--- src/rtl/pll_reset_sequencer.sv ---
// Sequences the ECP5 EHXPLLL reset pulse, lock qualification and staggered per-domain reset release.
// Build option: define PLL_RETRY_EN to retry forever on lock timeout instead of latching in FAULT.
module pll_reset_sequencer #(
  parameter int unsigned PLL_RST_CYCLES = 16,
  parameter int unsigned LOCK_TIMEOUT   = 65536,
  parameter int unsigned SETTLE_CYCLES  = 1024,
  parameter int unsigned STAGGER        = 4,
  parameter int unsigned NDOM           = 2
) (
  input  logic            clock,
  input  logic            reset_n,
  input  logic            locked,
  input  logic            force_reset,
  input  logic            clear_lost,
  output logic            pll_rst,
  output logic [NDOM-1:0] dom_rst_n,
  output logic            ready,
  output logic            lock_lost,
  output logic [3:0]      retries
);

  localparam int unsigned RET_W   = 4;
  localparam int unsigned REL_MAX = NDOM * STAGGER;
  localparam int unsigned MAX_A   = (PLL_RST_CYCLES > LOCK_TIMEOUT) ? PLL_RST_CYCLES : LOCK_TIMEOUT;
  localparam int unsigned MAX_B   = (SETTLE_CYCLES > REL_MAX) ? SETTLE_CYCLES : REL_MAX;
  localparam int unsigned CNT_MAX = (MAX_A > MAX_B) ? MAX_A : MAX_B;
  localparam int unsigned CNT_W   = $clog2(CNT_MAX) + 1;
  localparam int unsigned DOM_IW  = (NDOM > 1) ? $clog2(NDOM) : 1;

`ifdef PLL_RETRY_EN
  typedef enum logic [2:0] {
    ST_PLLRST, ST_WAITLOCK, ST_SETTLE, ST_RELEASE, ST_RUN
  } state_e;
`else
  typedef enum logic [2:0] {
    ST_PLLRST, ST_WAITLOCK, ST_SETTLE, ST_RELEASE, ST_RUN, ST_FAULT
  } state_e;
`endif

  state_e             r_state;
  state_e             w_state_nxt;
  logic [CNT_W-1:0]   r_cnt;
  logic [CNT_W-1:0]   w_cnt_nxt;
  logic [1:0]         r_sync;
  logic               w_locked_s;
  logic               r_pll_rst;
  logic               w_pll_rst_nxt;
  logic [NDOM-1:0]    r_dom_rst_n;
  logic [NDOM-1:0]    w_dom_nxt;
  logic               r_ready;
  logic               w_ready_nxt;
  logic               r_lock_lost;
  logic               w_lost_nxt;
  logic [RET_W-1:0]   r_retries;
  logic [RET_W-1:0]   w_retries_nxt;

  assign w_locked_s = r_sync[1];

  // State, counter, synchroniser and all outputs are registered here
  always_ff @(posedge clock or negedge reset_n) begin
    if (!reset_n) begin
      r_state     <= ST_PLLRST;
      r_cnt       <= '0;
      r_sync      <= '0;
      r_pll_rst   <= 1'b1;
      r_dom_rst_n <= '0;
      r_ready     <= 1'b0;
      r_lock_lost <= 1'b0;
      r_retries   <= '0;
    end else begin
      r_state     <= w_state_nxt;
      r_cnt       <= w_cnt_nxt;
      r_sync      <= {r_sync[0], locked};
      r_pll_rst   <= w_pll_rst_nxt;
      r_dom_rst_n <= w_dom_nxt;
      r_ready     <= w_ready_nxt;
      r_lock_lost <= w_lost_nxt;
      r_retries   <= w_retries_nxt;
    end
  end

  // Next state and next output values
  always_comb begin
    w_state_nxt   = r_state;
    w_cnt_nxt     = r_cnt + CNT_W'(1);
    w_pll_rst_nxt = 1'b0;
    w_dom_nxt     = r_dom_rst_n;
    w_ready_nxt   = 1'b0;
    w_lost_nxt    = r_lock_lost & ~clear_lost;
    w_retries_nxt = r_retries;

    case (r_state)
      ST_PLLRST: begin
        w_pll_rst_nxt = 1'b1;
        w_dom_nxt     = '0;
        if (r_cnt == CNT_W'(PLL_RST_CYCLES - 1)) begin
          w_state_nxt   = ST_WAITLOCK;
          w_cnt_nxt     = '0;
          w_pll_rst_nxt = 1'b0;
        end
      end

      ST_WAITLOCK: begin
        w_dom_nxt = '0;
        if (w_locked_s) begin
          w_state_nxt = ST_SETTLE;
          w_cnt_nxt   = '0;
        end else if (r_cnt == CNT_W'(LOCK_TIMEOUT - 1)) begin
          w_cnt_nxt = '0;
          if (r_retries != '1) w_retries_nxt = r_retries + RET_W'(1);
`ifdef PLL_RETRY_EN
          w_state_nxt   = ST_PLLRST;
          w_pll_rst_nxt = 1'b1;
`else
          w_state_nxt   = ST_FAULT;
`endif
        end
      end

      // Any unlocked cycle restarts qualification without counting as a retry
      ST_SETTLE: begin
        w_dom_nxt = '0;
        if (!w_locked_s) begin
          w_state_nxt = ST_WAITLOCK;
          w_cnt_nxt   = '0;
        end else if (r_cnt == CNT_W'(SETTLE_CYCLES - 1)) begin
          w_cnt_nxt    = '0;
          w_dom_nxt[0] = 1'b1;
          if (NDOM == 1) begin
            w_state_nxt = ST_RUN;
            w_ready_nxt = 1'b1;
          end else begin
            w_state_nxt = ST_RELEASE;
          end
        end
      end

      ST_RELEASE: begin
        if (!w_locked_s) begin
          w_state_nxt   = ST_PLLRST;
          w_cnt_nxt     = '0;
          w_pll_rst_nxt = 1'b1;
          w_dom_nxt     = '0;
        end else begin
          for (int unsigned k = 1; k < NDOM; k++) begin
            if (r_cnt == CNT_W'(k * STAGGER - 1)) w_dom_nxt[DOM_IW'(k)] = 1'b1;
          end
          if (r_cnt == CNT_W'((NDOM - 1) * STAGGER - 1)) begin
            w_state_nxt = ST_RUN;
            w_cnt_nxt   = '0;
            w_ready_nxt = 1'b1;
          end
        end
      end

      ST_RUN: begin
        w_cnt_nxt   = '0;
        w_dom_nxt   = '1;
        w_ready_nxt = 1'b1;
        if (!w_locked_s) begin
          w_state_nxt   = ST_PLLRST;
          w_pll_rst_nxt = 1'b1;
          w_dom_nxt     = '0;
          w_ready_nxt   = 1'b0;
          w_lost_nxt    = 1'b1;
        end
      end

`ifndef PLL_RETRY_EN
      ST_FAULT: begin
        w_cnt_nxt = '0;
        w_dom_nxt = '0;
      end
`endif

      default: begin
        w_state_nxt   = ST_PLLRST;
        w_cnt_nxt     = '0;
        w_pll_rst_nxt = 1'b1;
        w_dom_nxt     = '0;
      end
    endcase

    // Restart request overrides everything except the sticky lock_lost and retries
    if (force_reset) begin
      w_state_nxt   = ST_PLLRST;
      w_cnt_nxt     = '0;
      w_pll_rst_nxt = 1'b1;
      w_dom_nxt     = '0;
      w_ready_nxt   = 1'b0;
      w_retries_nxt = r_retries;
    end
  end

  assign pll_rst   = r_pll_rst;
  assign dom_rst_n = r_dom_rst_n;
  assign ready     = r_ready;
  assign lock_lost = r_lock_lost;
  assign retries   = r_retries;

endmodule

--- config.mk ---
export PLATFORM = ihp-sg13g2
export DESIGN_NAME = pll_reset_sequencer
export DESIGN_NICKNAME = d
export VERILOG_FILES = /design/src/rtl/pll_reset_sequencer.sv
export SDC_FILE = /design/constraint.sdc
export NUM_CORES = 1
export LEC_CHECK = 0
export BUFFER_PORTS_ARGS = -buffer_cell sg13g2_buf_2
export CAP_MARGIN = 25
export CORE_UTILIZATION = 53
export DETAILED_ROUTE_END_ITERATION = 16
export PLACE_DENSITY = 0.78
export SYNTH_ARGS = -nofsm -noshare
export SYNTH_HDL_FRONTEND = slang
export SYNTH_SLANG_ARGS = --single-unit
--- constraint.sdc ---
create_clock -name clock -period 1.2 [get_ports clock]
set_clock_uncertainty 0.05 [all_clocks]
set_input_delay 0.06 -clock clock [delete_from_list [all_inputs] [get_ports clock]]
set_output_delay 0.06 -clock clock [all_outputs]
set_load 0.005 [all_outputs]
==> key figures, run 1 <==
Status
  • Outcome: finished with violations
  • Failing checks: negative setup slack

Yosys
  • Post-synth top area share: 51.3%
  • Distinct cells, synth: 27
  • Synth area leader: dfrbpq_1
  • Yosys warns: 1
  • Ys flop type: dfrbpq_1
  • Post-Syn Nets: 185
  • Most common cell in the netlist: dfrbpq_1
  • Post-synthesis sequential area ratio: 51.3%
  • Ranking of synthesized cells by area: dfrbpq_1 51%, nor2_1 5.6%, nand2_1 4.4%
  • Mapped Avg Cell Area: 16.5 um2
  • Synthesized instance count: 180
  • Post-Synthesis Cell Area: 0.00296 mm2
  • #FFs+latches synth: 31
  • Top cells by count, synth: 31 x dfrbpq_1, 23 x nor2_1, 18 x nand2_1

Final layout
  • Finished Layout Cells: 259
  • Area of the multi-input gates: 0.00145 mm2
  • Nets: 261
  • FILL cells: 249
  • Share of cells above drive strength 1: 22.4%
  • Number of antenna diodes: 0
  • Design Area, Final: 0.00382 mm2
  • P&R area growth vs syn: 29.0%
  • Sequential cell area: 0.00153 mm2

Floorplanning
  • Site Rows: 19
  • Full die area: 0.0120 mm2
  • Core region area: 0.00534 mm2
  • Chip Width: 110 um
  • TAP cells: 0
  • Die H: 110 um
  • IO Pins: 14
  • Starting density of the core: 55.4%

Timing
  • Final min period: 1.31 ns
  • Worst Max-Slew Pin Slew: 0.238 ns
  • Fin. Hold Viols: 0
  • F_max: 763 MHz
  • Unrepaired setup endpoints after global routing: yes
  • Setup total negative slack: -0.372 ns
  • Final setup fails: 9
  • Crit share post-route: 109%
  • Slew Viols, Final: 0
  • Max-fanout violation count: 0
  • Slew margin rel.: 90.5%
  • Final setup margin: -0.110 ns

Worst setup path
  • Crit path DAT: 1.37 ns
  • Reg2Reg Depth: 6
  • R2r endpoint: retries[2]$_DFFE_PN0P_
  • RR Startpoint: r_cnt[0]$_DFF_PN0_
  • Crit path launch type: register
  • R2R Setup Slk: -0.11 ns
  • Critical Path End: retries[2]$_DFFE_PN0P_
  • Worst setup EP type: register
  • CP startpoint: r_cnt[0]$_DFF_PN0_
  • Crit-path max FO: 3
  • Critical Path RT: 1.26 ns
  • Critical path type: register to register

Pwr
  • P_int: 0.00191 W
  • Net switching power: 0.000433 W
  • Max VDD drop: 4840 uV
  • Leak Pwr: 117 nW
  • Power Dens Cells: 613 mW/mm2
  • Switching share of power: 18.5%
  • Comb power frac: 11.9%
  • Reg power frac: 64.1%
  • Clock power share: 23.9%

Detailed routing
  • Mean routed wirelength per cell: 22.2 um
  • Initial drt markers: 110
  • Vias post-DR: 1,582
  • DR pass1 iterations: 4
  • DRC errors left: 0
  • Avg Vias per Cell: 6.11
  • Drt total wl: 5.74 mm
  • Post-DRT Antenna Nets: 0

Clock network
  • Sink Count: 31
  • Skew-Pair Late Insertion Delay: 0.22 ns
  • CTS Root Cell: buf_4
  • Reg clk slew, reported paths: 0.04 ns
  • TritonCTS Buffers: 9
  • Worst-case clock buffer depth: 2
  • CTS H-Tree Depth: 3
  • CTS tree: done

GRT
  • GRT overflow: 0
  • Antenna violations before repair: 0
  • Global-route wire length before repair: 9.30 mm
  • GRT Util Overall: 6.87%
  • Vias in the first global route: 1,564
  • Largest net degree at the start of global routing: 9

Place
  • Dpl cell area: 0.00334 mm2
  • Detail Placement HPWL: 4.04 mm
  • GPL Wtd Cong: 0.518
  • Port Buffers: 13
  • Inst Count DP: 227

Worst hold path
  • Hold Path Class: input pin to async pin

Run
  • # Max-Cap Violations: 0
area by class of cell:
| cell class | instances | area share (%) |
|---|---|---|
| Clock inverter | 1 | 0.143 |
| Multi-Input combinational cell | 136 | 38.1 |
| Clock buffer | 13 | 4.18 |
| Inverter | 7 | 0.998 |
| Timing Repair Buffer | 71 | 16.5 |
| Sequential cell | 31 | 40.1 |
kinds of logic after synthesis:
family / share of synthesized area [%]
AOI/OAI and AO/OA: 6.19
xor gates and xnor gates: 6.86
buffers and inverters: 3.00
DFF: 51.3
muxes: 1.23
and+or+nand+nor: 31.4
how the worst min path moves through the flow:
stage                 start                endpoint  slack [ns]  cells past startpoint
finish              reset_n  retries[1]$_DFFE_PN0P_        0.03                      1
global route        reset_n  retries[1]$_DFFE_PN0P_        0.01                      1
CTS                 reset_n  retries[1]$_DFFE_PN0P_        0.02                      1
detailed placement   locked     r_sync[0]$_DFF_PN0_        0.11                      1
global placement     locked     r_sync[0]$_DFF_PN0_        0.10                      1
floorplan            locked     r_sync[0]$_DFF_PN0_        0.04                      0
metrics by stage:
stage | power [W] | util [%] | hold WS, ns | setup slack, ns
after floorplan | 0.00167 | - | 0.0422 | -0.0180
after global placement | 0.00175 | 62.5 | 0.102 | -0.0240
after detailed placement | 0.00177 | 62.5 | 0.106 | -0.0731
after CTS | 0.00234 | 68.0 | 0.0203 | -0.0697
after global routing | 0.00244 | 71.5 | 0.0134 | -0.166
final | 0.00234 | 71.5 | 0.0278 | -0.110
per-layer routing:
layer / share of wire, % / global-route usage, % / up-vias / wire, um
Metal5: 0 / 0 / - / 0
Metal4: 4.8 / 0.0400 / 0 / 277
Metal3: 41 / 9.76 / 49 / 2340
Metal2: 54 / 18.9 / 728 / 3120
Metal1: - / - / 805 / -
state kept, by name, summed over array words and instances, names as in the netlist:
name       count
dom_rst_n      2
lock_lost      1
pll_rst        1
r_cnt         17
r_state        3
r_sync         2
ready          1
retries        4
power groups by stage:
stage / registers, W / clock network (W) / logic, W
floorplan: 0.00152 / 0 / 0.000152
global placement: 0.00151 / 0 / 0.000240
detailed placement: 0.00152 / 0 / 0.000250
CTS: 0.00150 / 0.000575 / 0.000258
global route: 0.00150 / 0.000627 / 0.000310
finish: 0.00150 / 0.000561 / 0.000279
worst max-delay path, cell delays in order (launching register included):
cell and delay [ns]:
dfrbpq_2 0.19, nand4_1 0.11, buf_4 0.11, nor4_2 0.23, and4_1 0.23, nand3_1 0.12, mux2_1 0.16
cell usage in the layout (no fill, tap or decap), types with 8 or more instances in the layout:
cell	synthesis	layout
nand2_1	18	14
nand2b_1	8	8
buf_2	0	18
buf_1	5	49
nand4_1	8	8
dfrbpq_2	0	8
buf_4	1	12
nand3_1	12	12
xor2_1	8	8
nor2_1	23	21
dfrbpq_1	31	23
inv_1	7	8
timing repair:
action                                  in CTS  in global routing
gates resized for setup                      7                 23
setup buffers                                7                 10
hold buffers                                 3                  0
endpoints found under the setup margin       7                 23
pin swaps                                    4                 22
endpoints found under the hold margin        4                  0
Note: power is estimated with default switching activity, not from simulation.
==> run 2, diff against run 1 <==
RECOVER_POWER = 25   (was unset)
==> key figures, run 2 (synthesis gave the netlist of run 1 again) <==
Pwr
  • Leak Pwr: 117 nW
  • Switching share of power: 18.5%
  • P_int: 0.00191 W
  • Comb power frac: 11.9%
  • Power Dens Cells: 613 mW/mm2
  • Max VDD drop: 4840 uV
  • Net switching power: 0.000433 W
  • Clock power share: 24.0%
  • Reg power frac: 64.1%

GRT
  • GRT Util Overall: 6.87%
  • Global-route wire length before repair: 9.30 mm
  • Antenna violations before repair: 0
  • GRT overflow: 0
  • Vias in the first global route: 1,564
  • Largest net degree at the start of global routing: 9

Place
  • Port Buffers: 13
  • Detail Placement HPWL: 4.04 mm
  • GPL Wtd Cong: 0.518
  • Setup WS pre-CTS: -0.0731 ns

Floorplanning
  • Starting density of the core: 55.4%
  • Core region area: 0.00534 mm2
  • TAP cells: 0
  • Die H: 110 um
  • IO Pins: 14
  • Site Rows: 19
  • Chip Width: 110 um
  • Full die area: 0.0120 mm2

Final layout
  • Most frequent cells in the layout: 50 x buf_1, 23 x dfrbpq_1, 21 x nor2_1
  • Commonest non-fill, non-tap cell in the layout: buf_1
  • Number of antenna diodes: 0
  • Share of cells above drive strength 1: 22.0%
  • Nets: 261
  • Largest Register: r_cnt
  • Number of flip-flops in the largest register: 17
  • P&R area growth vs syn: 28.9%
  • Final core occ: 71.4%

Timing
  • Max-fanout violation count: 0
  • Slew margin rel.: 90.5%
  • Crit share post-route: 109%
  • Slew Viols, Final: 0
  • Final min period: 1.31 ns
  • Worst Max-Slew Pin Slew: 0.239 ns
  • F_max: 763 MHz
  • Unrepaired setup endpoints after global routing: yes
  • Final setup fails: 9
  • Final setup margin: -0.110 ns
  • Fin. Hold Viols: 0

Worst setup path
  • RR Startpoint: r_cnt[0]$_DFF_PN0_
  • R2R Setup Slk: -0.11 ns
  • R2r endpoint: retries[2]$_DFFE_PN0P_
  • Critical Path RT: 1.26 ns
  • Crit path DAT: 1.37 ns
  • Worst setup EP type: register
  • Critical path type: register to register
  • Crit-path max FO: 3
  • Crit path launch type: register
  • Reg2Reg Depth: 6

Detailed routing
  • Wl on Metal2: 3.12 mm
  • DR pass1 iterations: 4
  • Metal4 wire len: 277 um
  • Vias post-DR: 1,582
  • Post-DRT Antenna Nets: 0
  • DRC errors left: 0
  • Drt total wl: 5.74 mm
  • Mean routed wirelength per cell: 22.2 um
  • DR WL Metal3: 2.34 mm
  • Avg Vias per Cell: 6.11
  • Initial drt markers: 109

Worst hold path
  • Hold Path Class: input pin to async pin

Clock network
  • Worst-case clock buffer depth: 2
  • CTS tree: done
  • CTS Root Cell: buf_4
  • TritonCTS Buffers: 9
  • Sink Count: 31
  • CTS H-Tree Depth: 3
  • Reg clk slew, reported paths: 0.04 ns
  • Skew-Pair Late Insertion Delay: 0.22 ns

Run
  • # Max-Cap Violations: 0

Status
  • Failing checks: negative setup slack
  • Outcome: finished with violations
-- run 2: layout make-up --
type | instances | area (um2)
Sequential cell | 31 | 1530
Clock buffer | 13 | 160
Clock inverter | 1 | 5.44
Fill cell | 250 | 1530
Timing Repair Buffer | 71 | 628
Inverter | 7 | 38.1
Multi-Input combinational cell | 136 | 1450
-- run 2: worst max-delay path, stage by stage, from the launching register on --
cell	delay (ns)
dfrbpq_2	0.19
nand4_1	0.11
buf_4	0.11
nor4_2	0.23
and4_1	0.23
nand3_1	0.12
mux2_1	0.16
-- run 2: worst max path at each step --
stage,cells after the start,slack [ns],endpoint,start
CTS,6,-0.07,dom_rst_n[1]$_DFFE_PN0P_,r_cnt[14]$_DFF_PN0_
finish,6,-0.11,retries[2]$_DFFE_PN0P_,r_cnt[0]$_DFF_PN0_
detailed placement,5,-0.07,retries[2]$_DFFE_PN0P_,r_cnt[14]$_DFF_PN0_
floorplan,6,-0.02,retries[2]$_DFFE_PN0P_,r_cnt[0]$_DFF_PN0_
global placement,6,-0.02,dom_rst_n[1]$_DFFE_PN0P_,r_cnt[13]$_DFF_PN0_
global route,7,-0.17,retries[1]$_DFFE_PN0P_,r_cnt[0]$_DFF_PN0_
-- run 2: repair_timing --
action,in CTS,in global routing
endpoints found under the hold margin,4,0
cloned,0,0
setup buffers,7,10
setup endpoints to repair,7,23
gates resized for setup,7,23
pin swaps,4,22
hold buffers,3,0
-- run 2: metrics by stage --
step / setup TNS [ns] / std cells / total power, W / cell area [um2] / hold WS, ns
after global routing: -1.32 / 259 / 0.00244 / 3820 / 0.112
after floorplan: -0.0180 / 180 / 0.00167 / 2970 / 0.0422
after detailed placement: -0.182 / 227 / 0.00177 / 3340 / 0.106
final: -0.372 / 259 / 0.00234 / 3820 / 0.112
after global placement: -0.0418 / 227 / 0.00175 / 3340 / 0.102
after CTS: -0.183 / 251 / 0.00234 / 3630 / 0.0203
-- run 2: power groups by stage --
stage / clock (W) / combinational (W) / sequential (W)
5_1_grt: 0.000627 / 0.000310 / 0.00150
4_1_cts: 0.000575 / 0.000258 / 0.00150
3_3_place_gp: 0 / 0.000240 / 0.00151
2_1_floorplan: 0 / 0.000152 / 0.00152
3_5_place_dp: 0 / 0.000250 / 0.00152
6_report: 0.000561 / 0.000279 / 0.00150
-- run 2: layer usage --
metal	GRT usage (%)	share of wire, %
Metal4	0.0400	4.8
Metal2	18.9	54
Metal5	0	0
Metal3	9.76	41
==> run 3, diff against run 2 <==
CAP_MARGIN = 0   (was 25)
CORE_UTILIZATION = 30   (was 53)
PLACE_DENSITY = 0.49   (was 0.78)
==> key figures, run 3 (synthesis gave the netlist of run 1 again) <==
Final layout
  • Nets: 253
  • Commonest non-fill, non-tap cell in the layout: buf_1
  • P&R area growth vs syn: 24.2%
  • FILL cells: 617
  • Largest Register: r_cnt
  • Final core occ: 39.4%
  • Number of antenna diodes: 0
  • Number of flip-flops in the largest register: 17
  • Share of cells above drive strength 1: 15.4%
  • Design Area, Final: 0.00368 mm2
  • Most frequent cells in the layout: 48 x buf_1, 27 x dfrbpq_1, 22 x nor2_1

Worst setup path
  • R2R Setup Slk: -0.02 ns
  • Worst setup EP type: register
  • Buf/Inv on CP: 0
  • Crit path DAT: 1.28 ns
  • CP max stage delay: 0.23 ns
  • Critical path type: register to register
  • Crit-path max FO: 4
  • Slowest cell on the critical path: nor4_2
  • Cell-by-cell trace of the critical path: nand4_1 -> nor4_2 -> and4_1 -> nand3_1 -> mux2_1
  • Crit path launch type: register
  • Critical Path RT: 1.26 ns
  • Family with the most delay on the worst path: simple AND/OR/NAND/NOR gates

GRT
  • Antenna violations before repair: 0
  • GRT overflow: 0
  • Largest net degree at the start of global routing: 9
  • Vias in the first global route: 1,520
  • Global-route wire length before repair: 8.96 mm
  • GRT Util Overall: 4.59%

Clock network
  • Worst-case clock buffer depth: 2
  • CTS H-Tree Depth: 3
  • TritonCTS Buffers: 9
  • Sink Count: 31
  • Reg clk slew, reported paths: 0.05 ns
  • Skew-Pair Late Insertion Delay: 0.23 ns
  • CTS Root Cell: buf_4
  • CTS tree: done

Detailed routing
  • Avg Vias per Cell: 5.89
  • Mean routed wirelength per cell: 21.6 um
  • Initial drt markers: 89
  • Post-DRT Antenna Nets: 0
  • DRC errors left: 0
  • Vias post-DR: 1,489
  • Drt total wl: 5.47 mm
  • DR pass1 iterations: 4

Floorplanning
  • Core region area: 0.00934 mm2
  • Starting density of the core: 31.7%
  • Full die area: 0.0180 mm2
  • Site Rows: 25
  • Die H: 134 um
  • Chip Width: 134 um
  • IO Pins: 14
  • TAP cells: 0

Timing
  • Slew Viols, Final: 0
  • Max-fanout violation count: 0
  • Unrepaired setup endpoints after global routing: yes
  • F_max: 817 MHz
  • Final min period: 1.22 ns
  • Crit share post-route: 102%
  • Worst Max-Slew Pin Slew: 0.253 ns
  • Final setup fails: 4
  • Final setup margin: -0.0235 ns
  • Slew margin rel.: 89.9%
  • Fin. Hold Viols: 0

Pwr
  • Power Dens Cells: 639 mW/mm2
  • Comb power frac: 11.2%
  • Reg power frac: 63.5%
  • Switching share of power: 18.4%
  • Leak Pwr: 364 nW
  • Clock power share: 25.3%
  • P_int: 0.00192 W
  • Net switching power: 0.000433 W
  • Max VDD drop: 3530 uV
  • Total design power: 0.00235 W

Worst hold path
  • Hold Path Class: input pin to register

Run
  • # Max-Cap Violations: 0

Status
  • Failing checks: negative setup slack
  • Outcome: finished with violations

Place
  • Setup WS pre-CTS: -0.0520 ns
  • GPL Wtd Cong: 0.465
  • Detail Placement HPWL: 4.09 mm
  • Dpl cell area: 0.00336 mm2
  • Port Buffers: 13
==> run 3: through the flow <==
| stage | cells | TNS, ns | hold WS (ns) |
|---|---|---|---|
| 2_1_floorplan | 180 | -0.0180 | 0.0422 |
| 6_report | 253 | -0.0621 | 0.112 |
| 4_1_cts | 252 | -0.225 | 0.0360 |
| 3_5_place_dp | 230 | -0.155 | 0.102 |
| 5_1_grt | 253 | -1.34 | 0.126 |
| 3_3_place_gp | 230 | -0.0790 | 0.101 |
==> run 3: worst min-delay path: cells and delay by family <==
family / cells / cell delay, ns
compound gates: 1 / 0.06
buf+inv: 2 / 0.23
==> run 3: what timing repair did <==
item / 4_1_cts / 5_1_grt
gates cloned: 0 / 0
setup buffers: 3 / 1
endpoints found under the setup margin: 10 / 20
hold buffers: 3 / 0
endpoints found under the hold margin: 3 / 0
pin swaps: 5 / 13
resized for setup: 3 / 9
==> run 3: cell type report <==
| class | instances | area (um2) | share of cell area [%] |
|---|---|---|---|
| clock buffers | 15 | 174 | 4.74 |
| clock inverters | 1 | 5.44 | 0.148 |
| inverters | 7 | 38.1 | 1.04 |
| multi-input cells | 136 | 1390 | 37.8 |
| flip-flops and latches | 31 | 1530 | 41.5 |
| repair buffers | 63 | 543 | 14.8 |
==> run 3: worst paths after layout <==
path | depth (start not counted) | end | start
setup / recovery | 5 | retries[2]$_DFFE_PN0P_ | r_cnt[4]$_DFF_PN0_
hold / removal | 3 | r_cnt[16]$_DFF_PN0_ | force_reset
setup reg to reg | 5 | retries[2]$_DFFE_PN0P_ | r_cnt[4]$_DFF_PN0_
hold reg to reg | 0 | r_sync[1]$_DFF_PN0_ | r_sync[0]$_DFF_PN0_
max in group asynchronous | 2 | retries[3]$_DFFE_PN0P_ | reset_n
min in group asynchronous | 1 | r_sync[1]$_DFF_PN0_ | reset_n
==> run 3: power groups by stage <==
stage	logic [W]	registers, W	clock network, W
detailed placement	0.000256	0.00151	0
global route	0.000297	0.00150	0.000666
global placement	0.000259	0.00151	0
finish	0.000264	0.00149	0.000594
CTS	0.000264	0.00149	0.000609
floorplan	0.000152	0.00152	0
==> run 3: per-layer routing <==
metal / wire length, um / vias to the layer above / global-route usage [%]
Metal1: - / 793 / -
Metal2: 2890 / 640 / 11.4
Metal3: 2340 / 54 / 7.37
Metal4: 236 / 2 / 0
Metal5: 2 / - / 0
